**src/rtl/seq_pattern_tx_pkg.sv**
```systemverilog
// ----------------------------------------------------------------------------
// seq_pattern_tx_pkg
//   Shared types and defaults for the serial pattern transmitter.
//   - state_t     : transmitter FSM state encoding
//   - DEF_*       : default parameter values for WIDTH / LEN_W / CNT_W
//   - gap_w()     : width of the inter-pass gap counter (never below 1 bit)
// ----------------------------------------------------------------------------
package seq_pattern_tx_pkg;

    typedef enum logic [1:0] {
        IDLE  = 2'b00,
        SHIFT = 2'b01,
        GAP   = 2'b10,
        DONE  = 2'b11
    } state_t;

    localparam int DEF_WIDTH = 16;
    localparam int DEF_LEN_W = 5;
    localparam int DEF_CNT_W = 4;

    // A zero-length gap still needs a 1-bit counter so the vector is legal.
    function automatic int gap_w(input int cycles);
        return (cycles < 1) ? 1 : $clog2(cycles + 1);
    endfunction

endpackage

```
**src/rtl/seq_pattern_shreg.sv**
```systemverilog
// ----------------------------------------------------------------------------
// seq_pattern_shreg
//   Loadable WIDTH-bit left shifter holding the pattern left-aligned, so the
//   bit to transmit next always sits at the MSB. A saved copy allows the
//   pattern to be replayed for repeat passes without re-sampling the inputs.
//
//   Ports:
//     clk, reset  rising-edge clock, asynchronous active-high reset
//     en          clock enable; nothing changes while low
//     load        capture pattern/nbits (first bit leaves at this same edge)
//     shift       advance to the next lower bit
//     reload      restart the saved pattern (first bit leaves at this edge)
//     pattern     parallel pattern, bit nbits-1 is sent first
//     nbits       pass length, already saturated to 0..WIDTH
//     msb         bit to present at the coming edge
//     last_bit    the bit currently on the line is bit 0 of the pass
// ----------------------------------------------------------------------------
module seq_pattern_shreg
    import seq_pattern_tx_pkg::*;
#(
    parameter int WIDTH = DEF_WIDTH,
    parameter int LEN_W = DEF_LEN_W
) (
    input  logic             clk,
    input  logic             reset,
    input  logic             en,
    input  logic             load,
    input  logic             shift,
    input  logic             reload,
    input  logic [WIDTH-1:0] pattern,
    input  logic [LEN_W-1:0] nbits,
    output logic             msb,
    output logic             last_bit
);

    logic [WIDTH-1:0] aligned;
    logic [WIDTH-1:0] saved_q;
    logic [WIDTH-1:0] work_q;
    logic [LEN_W-1:0] len_q;
    logic [LEN_W-1:0] idx_q;

    // Push bit nbits-1 up to the MSB; LEN_W is wide enough to hold WIDTH.
    assign aligned = pattern << (LEN_W'(WIDTH) - nbits);

    // NOTE: sequential state uses non-blocking (<=) so every register samples
    // the pre-edge values regardless of statement order.
    // NOTE: the pattern stores are reset as well, so msb and last_bit are
    // defined from the first cycle out of reset.
    always_ff @(posedge clk or posedge reset) begin
        if (reset) begin
            saved_q <= '0;
            work_q  <= '0;
            len_q   <= '0;
            idx_q   <= '0;
        end else if (en) begin
            if (load) begin
                // The MSB leaves at this edge, so the working copy starts
                // already shifted by one.
                saved_q <= aligned;
                work_q  <= aligned << 1;
                len_q   <= nbits;
                idx_q   <= nbits - LEN_W'(1);
            end else if (reload) begin
                work_q <= saved_q << 1;
                idx_q  <= len_q - LEN_W'(1);
            end else if (shift) begin
                work_q <= work_q << 1;
                idx_q  <= idx_q - LEN_W'(1);
            end
        end
    end

    // On load/reload the outgoing bit is not yet in work_q; bypass it.
    assign msb      = load   ? aligned[WIDTH-1] :
                      reload ? saved_q[WIDTH-1] : work_q[WIDTH-1];
    assign last_bit = (idx_q == '0);

endmodule

```
**src/rtl/seq_pattern_tx.sv**
```systemverilog
// ----------------------------------------------------------------------------
// seq_pattern_tx
//   Serial pattern transmitter driving the single-bit sequence-detector
//   interface. Sends nbits of pattern MSB-first, one bit per enabled clock,
//   for repeats+1 passes, with GAP_CYCLES idle cycles between passes.
//
//   Ports:
//     clk      rising-edge clock
//     reset    asynchronous active-high reset; aborts any transmission
//     en       clock enable; when low all state and outputs hold
//     start    request transmission, sampled only in IDLE with en=1
//     pattern  WIDTH-bit pattern, bit nbits-1 sent first
//     nbits    bits per pass, 0..WIDTH (larger values saturate to WIDTH)
//     repeats  number of additional passes (0 = single pass)
//     xout     registered serial data (to detector xin)
//     valid    xout carries a pattern bit this cycle
//     busy     transmission in progress
//     done     one-cycle completion pulse (stretched while en=0)
// ----------------------------------------------------------------------------
module seq_pattern_tx
    import seq_pattern_tx_pkg::*;
#(
    parameter int WIDTH      = DEF_WIDTH,
    parameter int LEN_W      = DEF_LEN_W,
    parameter int CNT_W      = DEF_CNT_W,
    parameter int GAP_CYCLES = 0
) (
    input  logic             clk,
    input  logic             reset,
    input  logic             en,
    input  logic             start,
    input  logic [WIDTH-1:0] pattern,
    input  logic [LEN_W-1:0] nbits,
    input  logic [CNT_W-1:0] repeats,
    output logic             xout,
    output logic             valid,
    output logic             busy,
    output logic             done
);

    localparam int                GAP_W    = gap_w(GAP_CYCLES);
    // The entering edge already counts as the first gap cycle.
    localparam logic [GAP_W-1:0] GAP_LOAD = GAP_W'((GAP_CYCLES > 0) ? GAP_CYCLES - 1 : 0);

    state_t           state;
    logic [CNT_W-1:0] pass_cnt;
    logic [GAP_W-1:0] gap_cnt;
    logic [LEN_W-1:0] nbits_sat;

    logic accept;
    logic do_shift;
    logic do_reload;
    logic more_passes;
    logic shreg_msb;
    logic last_bit;

    assign nbits_sat = (nbits > LEN_W'(WIDTH)) ? LEN_W'(WIDTH) : nbits;

    // Per-state decode shared by the FSM and the shifter.
    // NOTE: every always_comb output gets a default first so no path through
    // the case leaves a signal unassigned (which would infer a latch).
    always_comb begin
        accept      = 1'b0;
        do_shift    = 1'b0;
        do_reload   = 1'b0;
        more_passes = 1'b0;
        case (state)
            IDLE:  accept = start;
            SHIFT: begin
                if (!last_bit) begin
                    do_shift = 1'b1;
                end else if (pass_cnt != '0) begin
                    more_passes = 1'b1;
                    do_reload   = (GAP_CYCLES == 0);
                end
            end
            GAP:   do_reload = (gap_cnt == '0);
            default: ;
        endcase
    end

    seq_pattern_shreg #(
        .WIDTH (WIDTH),
        .LEN_W (LEN_W)
    ) u_shreg (
        .clk      (clk),
        .reset    (reset),
        .en       (en),
        .load     (accept),
        .shift    (do_shift),
        .reload   (do_reload),
        .pattern  (pattern),
        .nbits    (nbits_sat),
        .msb      (shreg_msb),
        .last_bit (last_bit)
    );

    always_ff @(posedge clk or posedge reset) begin
        if (reset) begin
            state    <= IDLE;
            pass_cnt <= '0;
            gap_cnt  <= '0;
            xout     <= 1'b0;
            valid    <= 1'b0;
            busy     <= 1'b0;
            done     <= 1'b0;
        end else if (en) begin
            done <= 1'b0;
            case (state)
                IDLE: begin
                    if (accept) begin
                        pass_cnt <= repeats;
                        if (nbits_sat == '0) begin
                            state <= DONE;
                            xout  <= 1'b0;
                            valid <= 1'b0;
                            done  <= 1'b1;
                        end else begin
                            state <= SHIFT;
                            xout  <= shreg_msb;
                            valid <= 1'b1;
                            busy  <= 1'b1;
                        end
                    end
                end
                SHIFT: begin
                    if (!last_bit) begin
                        xout <= shreg_msb;
                    end else if (more_passes) begin
                        pass_cnt <= pass_cnt - CNT_W'(1);
                        if (GAP_CYCLES == 0) begin
                            // Next pass MSB follows bit 0 with no bubble.
                            xout <= shreg_msb;
                        end else begin
                            state   <= GAP;
                            gap_cnt <= GAP_LOAD;
                            xout    <= 1'b0;
                            valid   <= 1'b0;
                        end
                    end else begin
                        state <= DONE;
                        xout  <= 1'b0;
                        valid <= 1'b0;
                        busy  <= 1'b0;
                        done  <= 1'b1;
                    end
                end
                GAP: begin
                    if (gap_cnt == '0) begin
                        state <= SHIFT;
                        xout  <= shreg_msb;
                        valid <= 1'b1;
                    end else begin
                        gap_cnt <= gap_cnt - GAP_W'(1);
                    end
                end
                DONE:    state <= IDLE;
                default: state <= IDLE;
            endcase
        end
    end

endmodule

```
**config.mk**
```make
export PLATFORM = ihp-sg13g2
export DESIGN_NAME = seq_pattern_tx
export DESIGN_NICKNAME = d
export VERILOG_FILES = /design/src/rtl/seq_pattern_tx_pkg.sv /design/src/rtl/seq_pattern_shreg.sv /design/src/rtl/seq_pattern_tx.sv
export SDC_FILE = /design/constraint.sdc
export NUM_CORES = 1
export LEC_CHECK = 0
export BUFFER_PORTS_ARGS = -buffer_cell sg13g2_buf_2
export CORE_MARGIN = 20
export CORE_UTILIZATION = 45
export DETAILED_ROUTE_END_ITERATION = 8
export PLACE_DENSITY = 0.62
export SYNTH_ARGS = -nofsm -noshare
export SYNTH_HDL_FRONTEND = slang
export SYNTH_HIERARCHICAL = 1
export SYNTH_SLANG_ARGS = --single-unit
```
**constraint.sdc**
```tcl
create_clock -name clk -period 3.84 [get_ports clk]
set_input_delay 0.192 -clock clk [delete_from_list [all_inputs] [get_ports clk]]
set_output_delay 0.192 -clock clk [all_outputs]
set_load 0.03 [all_outputs]
```
Word-level counts from Yosys, hierarchy flattened --
Cells that the tools add are included.
Storage, ports and cells: input bits 29, bits in registers 53
Cells by class: $lt $le $gt $ge 1, bitwise operators 1, $add $sub $neg 6, multiplexer cells 47, equality and inequality tests 9, reduce and logical (&&, ||, !) cells 15, shifts and indexed selects 1
Operators with widths (number):
- 16-bit two-way mux | 3
- 1-bit two-way mux | 25
- 5-bit two-way mux | 4
- 16-bit by 5-bit << shifter with 16-bit output | 1
- 5-bit by 1-bit subtractor with 5-bit output, second input constant | 3
- 4-bit two-way mux | 3
- 6-bit AND reduction | 2
- 5-bit logical NOT | 2
- 2-bit two-way mux | 5
- 2-bit inequality test, second input constant | 5
- 5-bit AND reduction | 2
- 2-bit one-hot mux with 4 select lines | 1
- 4-bit one-hot mux with 2 select lines | 1
- 1-bit one-hot mux with 2 select lines | 3
- 1-bit one-hot mux with 3 select lines | 2
- 2-bit AND reduction | 3
- 3-bit nonzero test | 2
- 5-bit greater-than comparator, second input constant | 1
- 5-bit subtractor, first input constant | 1
- 2-bit == test, second input constant | 2
- 4-bit AND reduction | 1
- 4-bit nonzero test | 1
- 4-bit by 1-bit subtractor with 4-bit output, second input constant | 1
- 2-bit by 1-bit == test with 1-bit output, second input constant | 1
- 5 further kinds | 5

Depth between registers and ports, before layout --
Gate-level depths: netlist (run 1).
depth in word-level cells 9, depth in mapped cells 14

By module --
Netlist (run 1), hierarchy kept.
By module, submodules not included:
- seq_pattern_shreg | instances 1, area each 5090.9 µm², cells each 303, sequential area each 2008.5 µm²
- seq_pattern_tx | instances 1, area each 1190.2 µm², cells each 80, sequential area each 489.9 µm²

Least setup slack after synthesis (run 1) --
No wires, ideal clock.
path type flip-flop to flip-flop, from register u_shreg.idx_q[2], to register xout, slack 2073 ps, period minus slack after synthesis 1767 ps, required time 3714 ps, data arrival time 1641 ps, stages on the path, launching flop included 15, cell sequence dfrbpq_1 nor4_1 nor2b_1 nand3b_1 o21ai_1 buf_4 buf_2 buf_2 mux2_1 nand2_1 nand3_1 nand2b_1 mux2_1 o21ai_1 nor4_1
Between the ends: longest elaborated chain between the ends 8
RTL lines:
- from (decl) | RTL line seq_pattern_shreg.sv:40 | logic [LEN_W-1:0] idx_q;
- from (signal assigned) | RTL line seq_pattern_shreg.sv:62 | idx_q <= nbits - LEN_W'(1);
- from (signal assigned) | RTL line seq_pattern_shreg.sv:65 | idx_q <= len_q - LEN_W'(1);
- from (signal assigned) | RTL line seq_pattern_shreg.sv:68 | idx_q <= idx_q - LEN_W'(1);
- 5-bit logical NOT * | RTL line seq_pattern_shreg.sv:76 | assign last_bit = (idx_q == '0);
- net last_bit | RTL line seq_pattern_tx.sv:55 | logic last_bit;
- 1-bit two-way mux * | RTL line seq_pattern_tx.sv:70 | if (!last_bit) begin
- 1-bit one-hot mux with 2 select lines * | RTL line seq_pattern_tx.sv:67 | case (state)
- net do_reload | RTL line seq_pattern_tx.sv:52 | logic do_reload;
- 1-bit two-way mux * | RTL line seq_pattern_shreg.sv:75 | reload ? saved_q[WIDTH-1] : work_q[WIDTH-1];
- 1-bit two-way mux * | RTL line seq_pattern_shreg.sv:74 | assign msb = load ? aligned[WIDTH-1] :
- net shreg_msb | RTL line seq_pattern_tx.sv:54 | logic shreg_msb;
- 1-bit two-way mux (on tied branches) | RTL line seq_pattern_tx.sv:129, seq_pattern_tx.sv:113
- 1-bit two-way mux (on tied branches) | RTL line seq_pattern_tx.sv:127, seq_pattern_tx.sv:111
- 1-bit one-hot mux with 3 select lines * | RTL line seq_pattern_tx.sv:109 | case (state)
- to (signal assigned) | RTL line seq_pattern_tx.sv:120 | xout <= shreg_msb;
- to (signal assigned) | RTL line seq_pattern_tx.sv:128 | xout <= shreg_msb;
- to (signal assigned) | RTL line seq_pattern_tx.sv:133 | xout <= shreg_msb;
- to (decl) | RTL line seq_pattern_tx.sv:35 | output logic xout,
The timed path passes the listed nets; every way through them passes the cells marked *. The select of a mux whose other input is x is not followed. A chain may end at the register's enable or synchronous reset.

Final worst setup path (run 1) --
from register u_shreg.idx_q[1], to register u_shreg.idx_q[1]
Between the ends: longest elaborated chain between the ends 5
RTL lines (RTL line):
- 5-bit logical NOT * | seq_pattern_shreg.sv:76
- net last_bit | seq_pattern_tx.sv:55
- 1-bit two-way mux * | seq_pattern_tx.sv:70
- 1-bit one-hot mux with 2 select lines * | seq_pattern_tx.sv:67
- net do_reload | seq_pattern_tx.sv:52
- 3-bit nonzero test (no line) or 5-bit two-way mux (tied branches)
- 2-bit AND reduction (no line) or 5-bit two-way mux (tied branches)
Marks and branches as above.

==> results of run 1 <==
-- cell usage after synthesis, drive strengths merged --
| cell type | count |
|---|---|
| mux2 | 40 |
| nand3b | 4 |
| nor2 | 18 |
| and2 | 7 |
| a21oi | 22 |
| a221oi | 5 |
| nor3 | 15 |
| or3 | 2 |
| a22oi | 11 |
| inv | 19 |
| or2 | 5 |
| nand2 | 33 |
| a21o | 5 |
| and4 | 3 |
| and3 | 3 |
| nand3 | 14 |
| buf | 24 |
| xor2 | 1 |
| nor4 | 6 |
| o21ai | 49 |
| nor2b | 17 |
| or4 | 1 |
| xnor2 | 2 |
| dfrbpq | 51 |
| mux4 | 10 |
| nand4 | 3 |
| nand2b | 13 |
-- kinds of logic (layout without fill, tap and decap cells) --
| family | Yosys count | in the layout | synth area share, % |
|---|---|---|---|
| muxes | 50 | 50 | 17.62 |
| AOI/OAI and AO/OA | 92 | 92 | 14.32 |
| and+or+nand+nor | 144 | 144 | 21.26 |
| buffers and inverters | 43 | 102 | 6.326 |
| xor gates and xnor gates | 3 | 3 | 0.6933 |
| DFF | 51 | 51 | 39.78 |
-- how the worst max path moves through the flow --
stage	startpoint	to	slack [ns]	cells after the start
3_5_place_dp	nbits[4]	xout	1.63	12
2_1_floorplan	u_shreg/idx_q[2]	xout	2.07	14
6_report	u_shreg/idx_q[1]	u_shreg/idx_q[1]	1.75	11
3_3_place_gp	nbits[4]	xout	1.67	12
5_1_grt	u_shreg/idx_q[1]	u_shreg/work_q[13]	1.49	12
4_1_cts	u_shreg/idx_q[1]	u_shreg/idx_q[0]	1.77	11
-- report_power, final --
group	switching [mW]	total (mW)	internal, mW
sequential	0.0848	1.10	1.02
clock	0.119	0.210	0.0905
combinational	0.348	0.659	0.311
-- critical path: cells and delay by family (launching register included) --
kind	cells	cell delay, ns
AND/OR/NAND/NOR	5	0.75
buffers and inverters	4	0.70
AO/OA/AOI/OAI	2	0.29
flip-flops	1	0.21
-- final cells by class --
cell class | count | area, um2 | area share (%)
Multi-Input combinational cell | 289 | 3386 | 50.49
Sequential cell | 51 | 2498 | 37.26
Timing Repair Buffer | 69 | 558.8 | 8.333
Clock buffer | 9 | 130.6 | 1.948
Inverter | 19 | 105.2 | 1.569
Clock inverter | 5 | 27.22 | 0.4058
-- per-layer routing --
layer | up-vias | GRT usage [%] | wire length, um
Metal5 | - | 0 | 0
Metal3 | 63 | 11.57 | 5708
Metal2 | 1383 | 15.86 | 5876
Metal1 | 1535 | - | -
Metal4 | 0 | 0 | 290
-- metrics by stage --
step	utilization, %	setup WS [ns]
finish	50.29	1.751
global route	50.29	1.491
CTS	50.29	1.767
detailed placement	49.10	1.631
global placement	49.10	1.671
floorplan	-	2.073
-- sequential cells by signal (all words and copies together), names as in the netlist --
register / flops
u_shreg/work_q: 15
u_shreg/saved_q: 16
u_shreg/idx_q: 5
busy: 1
done: 1
pass_cnt: 4
u_shreg/len_q: 5
state: 2
xout: 1
valid: 1
==> results.cfg, run 1 <==
[outcome]
status = finished, final reports clean

[timing]
whs_ns = 0.1262
slew_headroom_pct = 83.25
maxSlewViolCount = 0
finalSetupTns_ns = 0
setup_viol = 0
rsz0062_at_grt = no
max_slew.worst_pin.slew_ns = 0.4200
finalWorstPathRequiredPeriod_ns = 2.089
post-route-period-util_pct = 54.40
drv_fanout = 0
max_freq_mhz = 478.7
hold_violations = 0
fin_skew_ns = 0.004811

[global_route]
grt_max_degree = 9
antenna_found_initial = 0
grt_pass1_vias = 3088
grt.total_usage_pct = 6.745
grt-ovfl-total = 0
grt_pass1_wl_um = 19250

[clocking]
cts.clk_slew.worst_paths_ns = 0.05
post-cts-setup-buffers = 0
clock_latency_ns = 0.23
clk_root_buffer_cell = buf_4
cts_resized = 0
htreeDepth = 3
cts_tree = done
hold_buffers = 0
cts_max_path_buffers = 2
cts.sinks = 51
numCtsBuffers = 9

[hold_path]
worstHoldStart = repeats[3]
whs_path_depth = 3
hold_end = pass_cnt[3]
hp-class = input port to flip-flop

[worst_setup_path]
end_kind = flip-flop
path_common_cell = buf_1
worst-endpoint-required_ns = 3.95
cpMaxStageDelayCell = buf_1
critPathKind = flip-flop to flip-flop
reg2reg_depth = 11
path_max_fanout = 8
r2r_start = u_shreg/idx_q[1]
path_cells = nor4_1 -> nor2b_1 -> nand3b_1 -> o21ai_1 -> buf_1 -> nor3_1 -> nand2b_1 -> buf_1 -> buf_1 -> buf_1 -> o21ai_1
regToRegSetupSlack_ns = 1.75
arrival_ns = 2.20
r2r_end = u_shreg/idx_q[1]
worst_path_largest_cell_delay_ns = 0.24
cp-start-kind = flip-flop

[routing]
drtAntennaViolNets = 0
via_per_inst = 6.744
wl_um = 11880
drcViolationCount = 0
first_iter_violations = 172
drtPass1Iterations = 4
vias = 2981
wl_per_cell_um = 26.87

[die]
placementRows = 30
start_util_pct = 47.10
design.core.area_um2 = 13340
taps = 0
die_h_um = 158.1
die_w_um = 158.1
pin_count = 33
die_area_um2 = 25010

[final_layout]
final_area_um2 = 6706
fillCellCount = 807
n_antenna_cell = 0
final_cell_mix = 51 x dfrbpq_1, 49 x o21ai_1, 40 x mux2_1
drive_above_1_share_pct = 11.31
final_nets = 468
syn2layout_area_growth_pct = 6.759
layout_commonest_cell = dfrbpq_1
stdcell_count = 442

[power_and_ir_drop]
pwr_density_cell_nw_per_um2 = 293.9
finalPower_mw = 1.971
ir_drop_mv = 2.685
p_leak_nw = 437.8

[placement]
place_area_um2 = 6548
place.gp.congestion = 0.5377
io_buffers = 32
dp_hpwl_um = 9357
place_inst = 428

[yosys]
synth-seq-cells = 51
synth_area_leader_cell = dfrbpq_1
ys_seq_area_share_pct = 39.78
synth_area_leaders = dfrbpq_1 40%, mux2_1 12%, o21ai_1 7.1%, mux4_1 6.1%, nand2_1 3.7%
synth_cell_types = 36
synth_nets = 412
synth-warning-count = 4
synth_area_um2 = 6281
syn-instance-count = 383
yosysTopAreaCellShare_pct = 39.78
avgSynthCellArea_um2 = 16.40

[flow_run]
drv_cap = 0
Power figures use the tool's default switching activity.
==> run 2, diff against run 1 <==
--- a/config.mk
+++ b/config.mk
@@ -5,11 +5,12 @@
 export SDC_FILE = /design/constraint.sdc
 export NUM_CORES = 1
 export LEC_CHECK = 0
+export ABC_AREA = 1
 export BUFFER_PORTS_ARGS = -buffer_cell sg13g2_buf_2
 export CORE_MARGIN = 20
 export CORE_UTILIZATION = 45
 export DETAILED_ROUTE_END_ITERATION = 8
-export PLACE_DENSITY = 0.62
+export PLACE_DENSITY = 0.64
 export SYNTH_ARGS = -nofsm -noshare
 export SYNTH_HDL_FRONTEND = slang
 export SYNTH_HIERARCHICAL = 1
==> constraint.sdc (replaced) <==
create_clock -name clk -period 1.8 [get_ports clk]
set_input_delay 0.09 -clock clk [delete_from_list [all_inputs] [get_ports clk]]
set_output_delay 0.09 -clock clk [all_outputs]
set_load 0.03 [all_outputs]
==> run 2 against run 1 <==
Net effect: count of clock-buffer cells in the layout is the same; highest routed layer unchanged; core utilization is 0.18 points lower; clock power grew 110%; synthesized cell count up 21%; non-clock buffer count is 5 higher; final cell count is 19% higher; clock skew increased by 0.0058 ns; largest power group unchanged; design area decreased by 1.6%; die area down 1.9%; via count is 5.1% higher.
==> results.cfg, run 2 <==
[final_layout]
top_register = u_shreg/saved_q
largest_reg_flops = 16
seq_area_um2 = 2498
n_antenna_cell = 0
fillCellCount = 826
layout_commonest_cell = nand2_1
biggestRegsByFlops = u_shreg/saved_q (16), u_shreg/work_q (15)
drive_above_1_share_pct = 12.88
final_cell_mix = 147 x nand2_1, 51 x dfrbpq_1, 49 x nand3_1
multi_input_area_um2 = 3086
syn2layout_area_growth_pct = 7.825
final_nets = 554

[timing]
whs_ns = 0.05109
finalWorstPathRequiredPeriod_ns = 1.589
maxSlewViolCount = 0
post-route-period-util_pct = 88.26
hold_violations = 0
drv_fanout = 0
max_freq_mhz = 629.5
slew_headroom_pct = 88.34
finalSetupTns_ns = 0
setup_viol = 0
max_slew.worst_pin.slew_ns = 0.2923
rsz0062_at_grt = no
fin_skew_ns = 0.01062
fin_ws_ns = 0.2114

[hold_path]
worstHoldStart = repeats[3]
hold_end = pass_cnt[3]
whs_path_depth = 3
hp-class = input port to flip-flop

[clocking]
cts_max_path_buffers = 2
cts_tree = done
clock_latency_ns = 0.23
numCtsBuffers = 9
htreeDepth = 3
cts_resized = 0
clk_root_buffer_cell = buf_4
post-cts-setup-buffers = 0
cts.sinks = 51
hold_buffers = 0
cts.clk_slew.worst_paths_ns = 0.06

[worst_setup_path]
critPathKind = flip-flop to flip-flop
end_kind = flip-flop
path_max_fanout = 8
worst_path_largest_cell_delay_ns = 0.23
path_cells = nor2_2 -> nand3_1 -> nand3_1 -> nand2_1 -> nor2_2 -> inv_2 -> o21ai_1 -> buf_8 -> buf_1 -> a221oi_1 -> a21oi_1
regToRegSetupSlack_ns = 0.21
crit_buf_inv = 3
r2r_start = pass_cnt[0]
worst-endpoint-required_ns = 1.91
arrival_ns = 1.70
cpMaxStageDelayCell = dfrbpq_1
reg2reg_depth = 11
r2r_end = u_shreg/work_q[9]
path_delay_family = simple AND/OR/NAND/NOR gates
cp-start-kind = flip-flop

[power_and_ir_drop]
pwr_density_cell_nw_per_um2 = 641.4
p_leak_nw = 429.9
ir_drop_mv = 17.09

[routing]
wl_um = 12020
drtPass1Iterations = 4
vias = 3134
first_iter_violations = 155
drtAntennaViolNets = 0
wl_per_cell_um = 22.77
drcViolationCount = 0
via_per_inst = 5.936

[global_route]
grt.total_usage_pct = 7.058
grt_max_degree = 9
grt_pass1_vias = 3193
grt-ovfl-total = 0
grt_pass1_wl_um = 19780
antenna_found_initial = 0

[die]
taps = 0
start_util_pct = 46.47
design.core.area_um2 = 13170
die_w_um = 156.6
die_area_um2 = 24530
pin_count = 33
die_h_um = 156.6
placementRows = 30

[yosys]
synthTopCellsByCount = 147 x nand2_1, 51 x dfrbpq_1, 49 x nand3_1, 36 x inv_1, 30 x nor2_1
synth_area_leaders = dfrbpq_1 41%, nand2_1 17%, nand3_1 7.3%, a21oi_1 3.9%, a221oi_1 3.6%
synth_cell_types = 27
synth-warning-count = 4
synth.most_common_cell = nand2_1
synth_area_um2 = 6122
synth-main-ff-cell = dfrbpq_1
ys_seq_area_share_pct = 40.81
synth_nets = 491
synth-seq-cells = 51
syn-instance-count = 462
synth_area_leader_cell = dfrbpq_1
yosysTopAreaCellShare_pct = 40.81
avgSynthCellArea_um2 = 13.25

[flow_run]
drv_cap = 0

[placement]
place.gp.congestion = 0.4932
io_buffers = 32
pre_cts_slack_ns = 0.08672
dp_hpwl_um = 9602

[outcome]
status = finished, final reports clean
run 2: changes by cell type in the layout (fill, tap and decap cells not counted), sizes merged, moves of 8 or more:
cell,change
a221oi,+10
nand3,+35
o21ai,-29
nand2b,-8
nor2,+22
nor2b,-10
nand2,+120
mux2,-30
mux4,-10
nor3,-9
inv,+22
run 2: per-stage QoR:
stage | util (%) | cells | area [um2] | power, mW
finish | 50.11 | 528 | 6601 | 4.234
global route | 50.11 | 528 | 6601 | 4.486
CTS | 50.08 | 528 | 6597 | 4.246
detailed placement | 48.88 | 514 | 6439 | 3.792
global placement | 48.88 | 514 | 6439 | 3.766
floorplan | - | 462 | 6122 | 3.433
run 2: how the worst max path moves through the flow:
stage / startpoint / to / slack [ns] / depth (start not counted)
global route: pass_cnt[0] / u_shreg/idx_q[4] / 0.02 / 14
finish: pass_cnt[0] / u_shreg/work_q[9] / 0.21 / 11
detailed placement: nbits[4] / u_shreg/saved_q[13] / 0.09 / 10
CTS: state[1] / u_shreg/idx_q[4] / 0.18 / 12
floorplan: u_shreg/idx_q[2] / xout / 0.32 / 14
global placement: nbits[4] / u_shreg/saved_q[13] / 0.09 / 10
run 2: cells by family (layout without fill, tap and decap cells):
kind of cell / after synthesis / in the layout / share of synthesized area (%)
flip-flops: 51 / 51 / 40.81
multiplexers: 10 / 10 / 2.964
XOR/XNOR: 5 / 5 / 1.186
buffers and inverters: 63 / 129 / 8.833
AO/OA/AOI/OAI: 69 / 69 / 11.79
AND/OR/NAND/NOR: 264 / 264 / 34.41
run 2: where the power goes:
group          switching, mW  total (mW)  internal, mW
sequential             0.189        2.41          2.23
combinational          0.831        1.37         0.539
clock                  0.255       0.448         0.193
total                   1.28        4.23          2.96
run 2: layout make-up:
| class | instances | area share (%) |
|---|---|---|
| Clock buffer | 9 | 1.979 |
| Clock inverter | 5 | 0.4123 |
| Inverter | 41 | 3.628 |
| Multi-Input combinational cell | 348 | 46.76 |
| Sequential cell | 51 | 37.85 |
| Timing Repair Buffer | 74 | 9.373 |
run 2: layer usage:
metal	track usage (%)	vias up	part of all wire (%)	routed length, um
Metal5	0	-	0	0
Metal4	0	0	2.1	256
Metal3	10.50	45	43	5220
Metal2	18.71	1399	54	6545
Metal1	-	1690	-	-
run 2: tightest hold or removal path: cells and delay by family:
family | cells | cell delay (ns)
AOI/OAI and AO/OA | 1 | 0.06
buffers and inverters | 1 | 0.06
and+or+nand+nor | 1 | 0.04
==> run 3, diff against run 2 <==
--- a/config.mk
+++ b/config.mk
@@ -8,9 +8,9 @@
 export ABC_AREA = 1
 export BUFFER_PORTS_ARGS = -buffer_cell sg13g2_buf_2
 export CORE_MARGIN = 20
-export CORE_UTILIZATION = 45
+export CORE_UTILIZATION = 54
 export DETAILED_ROUTE_END_ITERATION = 8
-export PLACE_DENSITY = 0.64
+export PLACE_DENSITY = 0.76
 export SYNTH_ARGS = -nofsm -noshare
 export SYNTH_HDL_FRONTEND = slang
 export SYNTH_HIERARCHICAL = 1
==> constraint.sdc (replaced) <==
create_clock -name clk -period 1.8 [get_ports clk]
set_input_delay 0.09 -clock clk [delete_from_list [all_inputs] [get_ports clk]]
set_output_delay 0.09 -clock clk [all_outputs]
set_load 0.02 [all_outputs]
==> run 3 against run 2 <==
Net effect: clock power decreased by 2%; sequential share of layout area shrank 0.11 points; worst setup slack worse by 0.030 ns; critical path depth is 3 lower; sequential cell count did not move; design area rose by 0.30%; total power down 0.32%; count of clock-buffer cells in the layout is the same; final cell count up 0.38%; routed wire length down 3.1%; non-clock buffer count rose by 2; clock skew down 0.0042 ns; critical path type unchanged; largest power group unchanged.
==> results.cfg, run 3 (same netlist as run 2, synthesis figures left out) <==
[outcome]
status = finished, final reports clean

[hold_path]
hp-class = input port to flip-flop

[final_layout]
n_antenna_cell = 0
biggestRegsByFlops = u_shreg/saved_q (16), u_shreg/work_q (15)
final_nets = 556
fillCellCount = 581
largest_reg_flops = 16
layout_commonest_cell = nand2_1
drive_above_1_share_pct = 13.40
final_cell_mix = 147 x nand2_1, 51 x dfrbpq_1, 49 x nand3_1
top_register = u_shreg/saved_q
syn2layout_area_growth_pct = 8.151

[timing]
max_slew.worst_pin.slew_ns = 0.2912
post-route-period-util_pct = 89.94
slew_headroom_pct = 88.39
finalWorstPathRequiredPeriod_ns = 1.619
hold_violations = 0
drv_fanout = 0
rsz0062_at_grt = no
whs_ns = 0.07863
max_freq_mhz = 617.7
maxSlewViolCount = 0
setup_viol = 0
fin_skew_ns = 0.006453
finalSetupTns_ns = 0

[routing]
drcViolationCount = 0
via_per_inst = 6.036
first_iter_violations = 265
drtPass1Iterations = 4
wl_um = 11650
wl_per_cell_um = 21.99
drtAntennaViolNets = 0
vias = 3199

[clocking]
cts_max_path_buffers = 2
clock_latency_ns = 0.23
numCtsBuffers = 9
cts.clk_slew.worst_paths_ns = 0.05
cts.sinks = 51
cts_tree = done
clk_root_buffer_cell = buf_4
htreeDepth = 3

[power_and_ir_drop]
p_leak_nw = 293.5
p_int_mw = 2.957
p_switching_mw = 1.262
power.clock.fraction_pct = 10.4
p_seq_share_pct = 57.4
swShare_pct = 29.92
power_frac_comb_pct = 32.2
ir_drop_mv = 7.960
pwr_density_cell_nw_per_um2 = 637.4

[worst_setup_path]
cpMaxStageDelayCell = dfrbpq_1
cp-start-kind = flip-flop
worst-endpoint-required_ns = 1.90
end_kind = flip-flop
critPathKind = flip-flop to flip-flop
worst_path_largest_cell_delay_ns = 0.24
path_cells = nor2_1 -> inv_1 -> nor2_1 -> buf_1 -> buf_2 -> buf_1 -> nand4_1 -> a22oi_1
path_max_fanout = 8
arrival_ns = 1.72

[global_route]
grt.total_usage_pct = 7.738
grt_pass1_vias = 3194
metal4_usage_pct = 0
antenna_found_initial = 0
metal2_usage_pct = 20.34
grt_max_degree = 9
use_metal3_pct = 11.68
grt_most_used_layer = Metal2
grt-ovfl-total = 0
grt_pass1_wl_um = 19430

[die]
design.core.area_um2 = 10830
placementRows = 27
die_h_um = 146.5
pin_count = 33
die_w_um = 146.5
start_util_pct = 56.54
taps = 0
die_area_um2 = 21450

[flow_run]
drv_cap = 0

[placement]
io_buffers = 32
dp_hpwl_um = 9341
place.gp.congestion = 0.4929
-- run 3: cell count changes in the layout (fill, tap and decap cells not counted) --
cell and delta:
buf_2 +3, buf_1 -2, buf_4 +1, buf_8 -1, dlygate4sd3_1 +1
-- run 3: layout make-up --
class / instances / area [um2] / area share, %
Inverter: 41 / 239.5 / 3.617
Multi-Input combinational cell: 348 / 3086 / 46.62
Clock inverter: 5 / 27.22 / 0.4111
Sequential cell: 51 / 2498 / 37.74
Clock buffer: 9 / 130.6 / 1.973
Timing Repair Buffer: 76 / 638.7 / 9.646
-- run 3: through the flow --
step | utilization (%) | total power [mW] | instances | setup slack [ns] | cell area, um2
after floorplan | - | 3.418 | 462 | 0.3234 | 6122
after global placement | 59.31 | 3.717 | 513 | 0.1761 | 6421
after detailed placement | 59.31 | 3.769 | 513 | 0.1545 | 6421
after CTS | 60.77 | 4.209 | 527 | 0.08845 | 6579
after global routing | 61.15 | 4.462 | 530 | 0.04068 | 6621
final | 61.15 | 4.220 | 530 | 0.1811 | 6621
-- run 3: path summary, 6_finish.rpt --
check	from	to	slack [ns]	cells after the start
setup / recovery	state[0]	u_shreg/work_q[6]	0.18	8
hold / removal	repeats[0]	pass_cnt[0]	0.08	3
setup reg to reg	state[0]	u_shreg/work_q[6]	0.18	8
hold reg to reg	busy	busy	0.29	2
max in group asynchronous	reset	u_shreg/saved_q[5]	1.15	4
min in group asynchronous	reset	pass_cnt[1]	0.09	2
-- run 3: timing repair --
action | CTS | global route
endpoints found under the setup margin | 0 | 11
resized for setup | 0 | 5
setup buffers | 0 | 2
hold endpoints to repair | 0 | 1
hold buffers | 0 | 1
-- run 3: critical path: cells and delay by family, from the launching register on --
family | cells | cell delay (ns)
AND/OR/NAND/NOR | 3 | 0.46
AO/OA/AOI/OAI | 1 | 0.10
buffers and inverters | 4 | 0.67
flip-flops | 1 | 0.24
-- run 3: metal layers --
| metal | vias up | wire, um | part of all wire, % |
|---|---|---|---|
| Metal1 | 1693 | - | - |
| Metal2 | 1391 | 6246 | 54 |
| Metal3 | 111 | 4849 | 42 |
| Metal4 | 4 | 541 | 4.6 |
| Metal5 | - | 16 | 0.14 |
-- run 3: power groups by stage --
| stage | sequential, mW | clock, mW | combinational (mW) |
|---|---|---|---|
| 2_1_floorplan | 2.40 | 0 | 1.02 |
| 3_3_place_gp | 2.43 | 0 | 1.29 |
| 3_5_place_dp | 2.44 | 0 | 1.33 |
| 4_1_cts | 2.42 | 0.451 | 1.34 |
| 5_1_grt | 2.45 | 0.492 | 1.52 |
| 6_report | 2.42 | 0.439 | 1.36 |
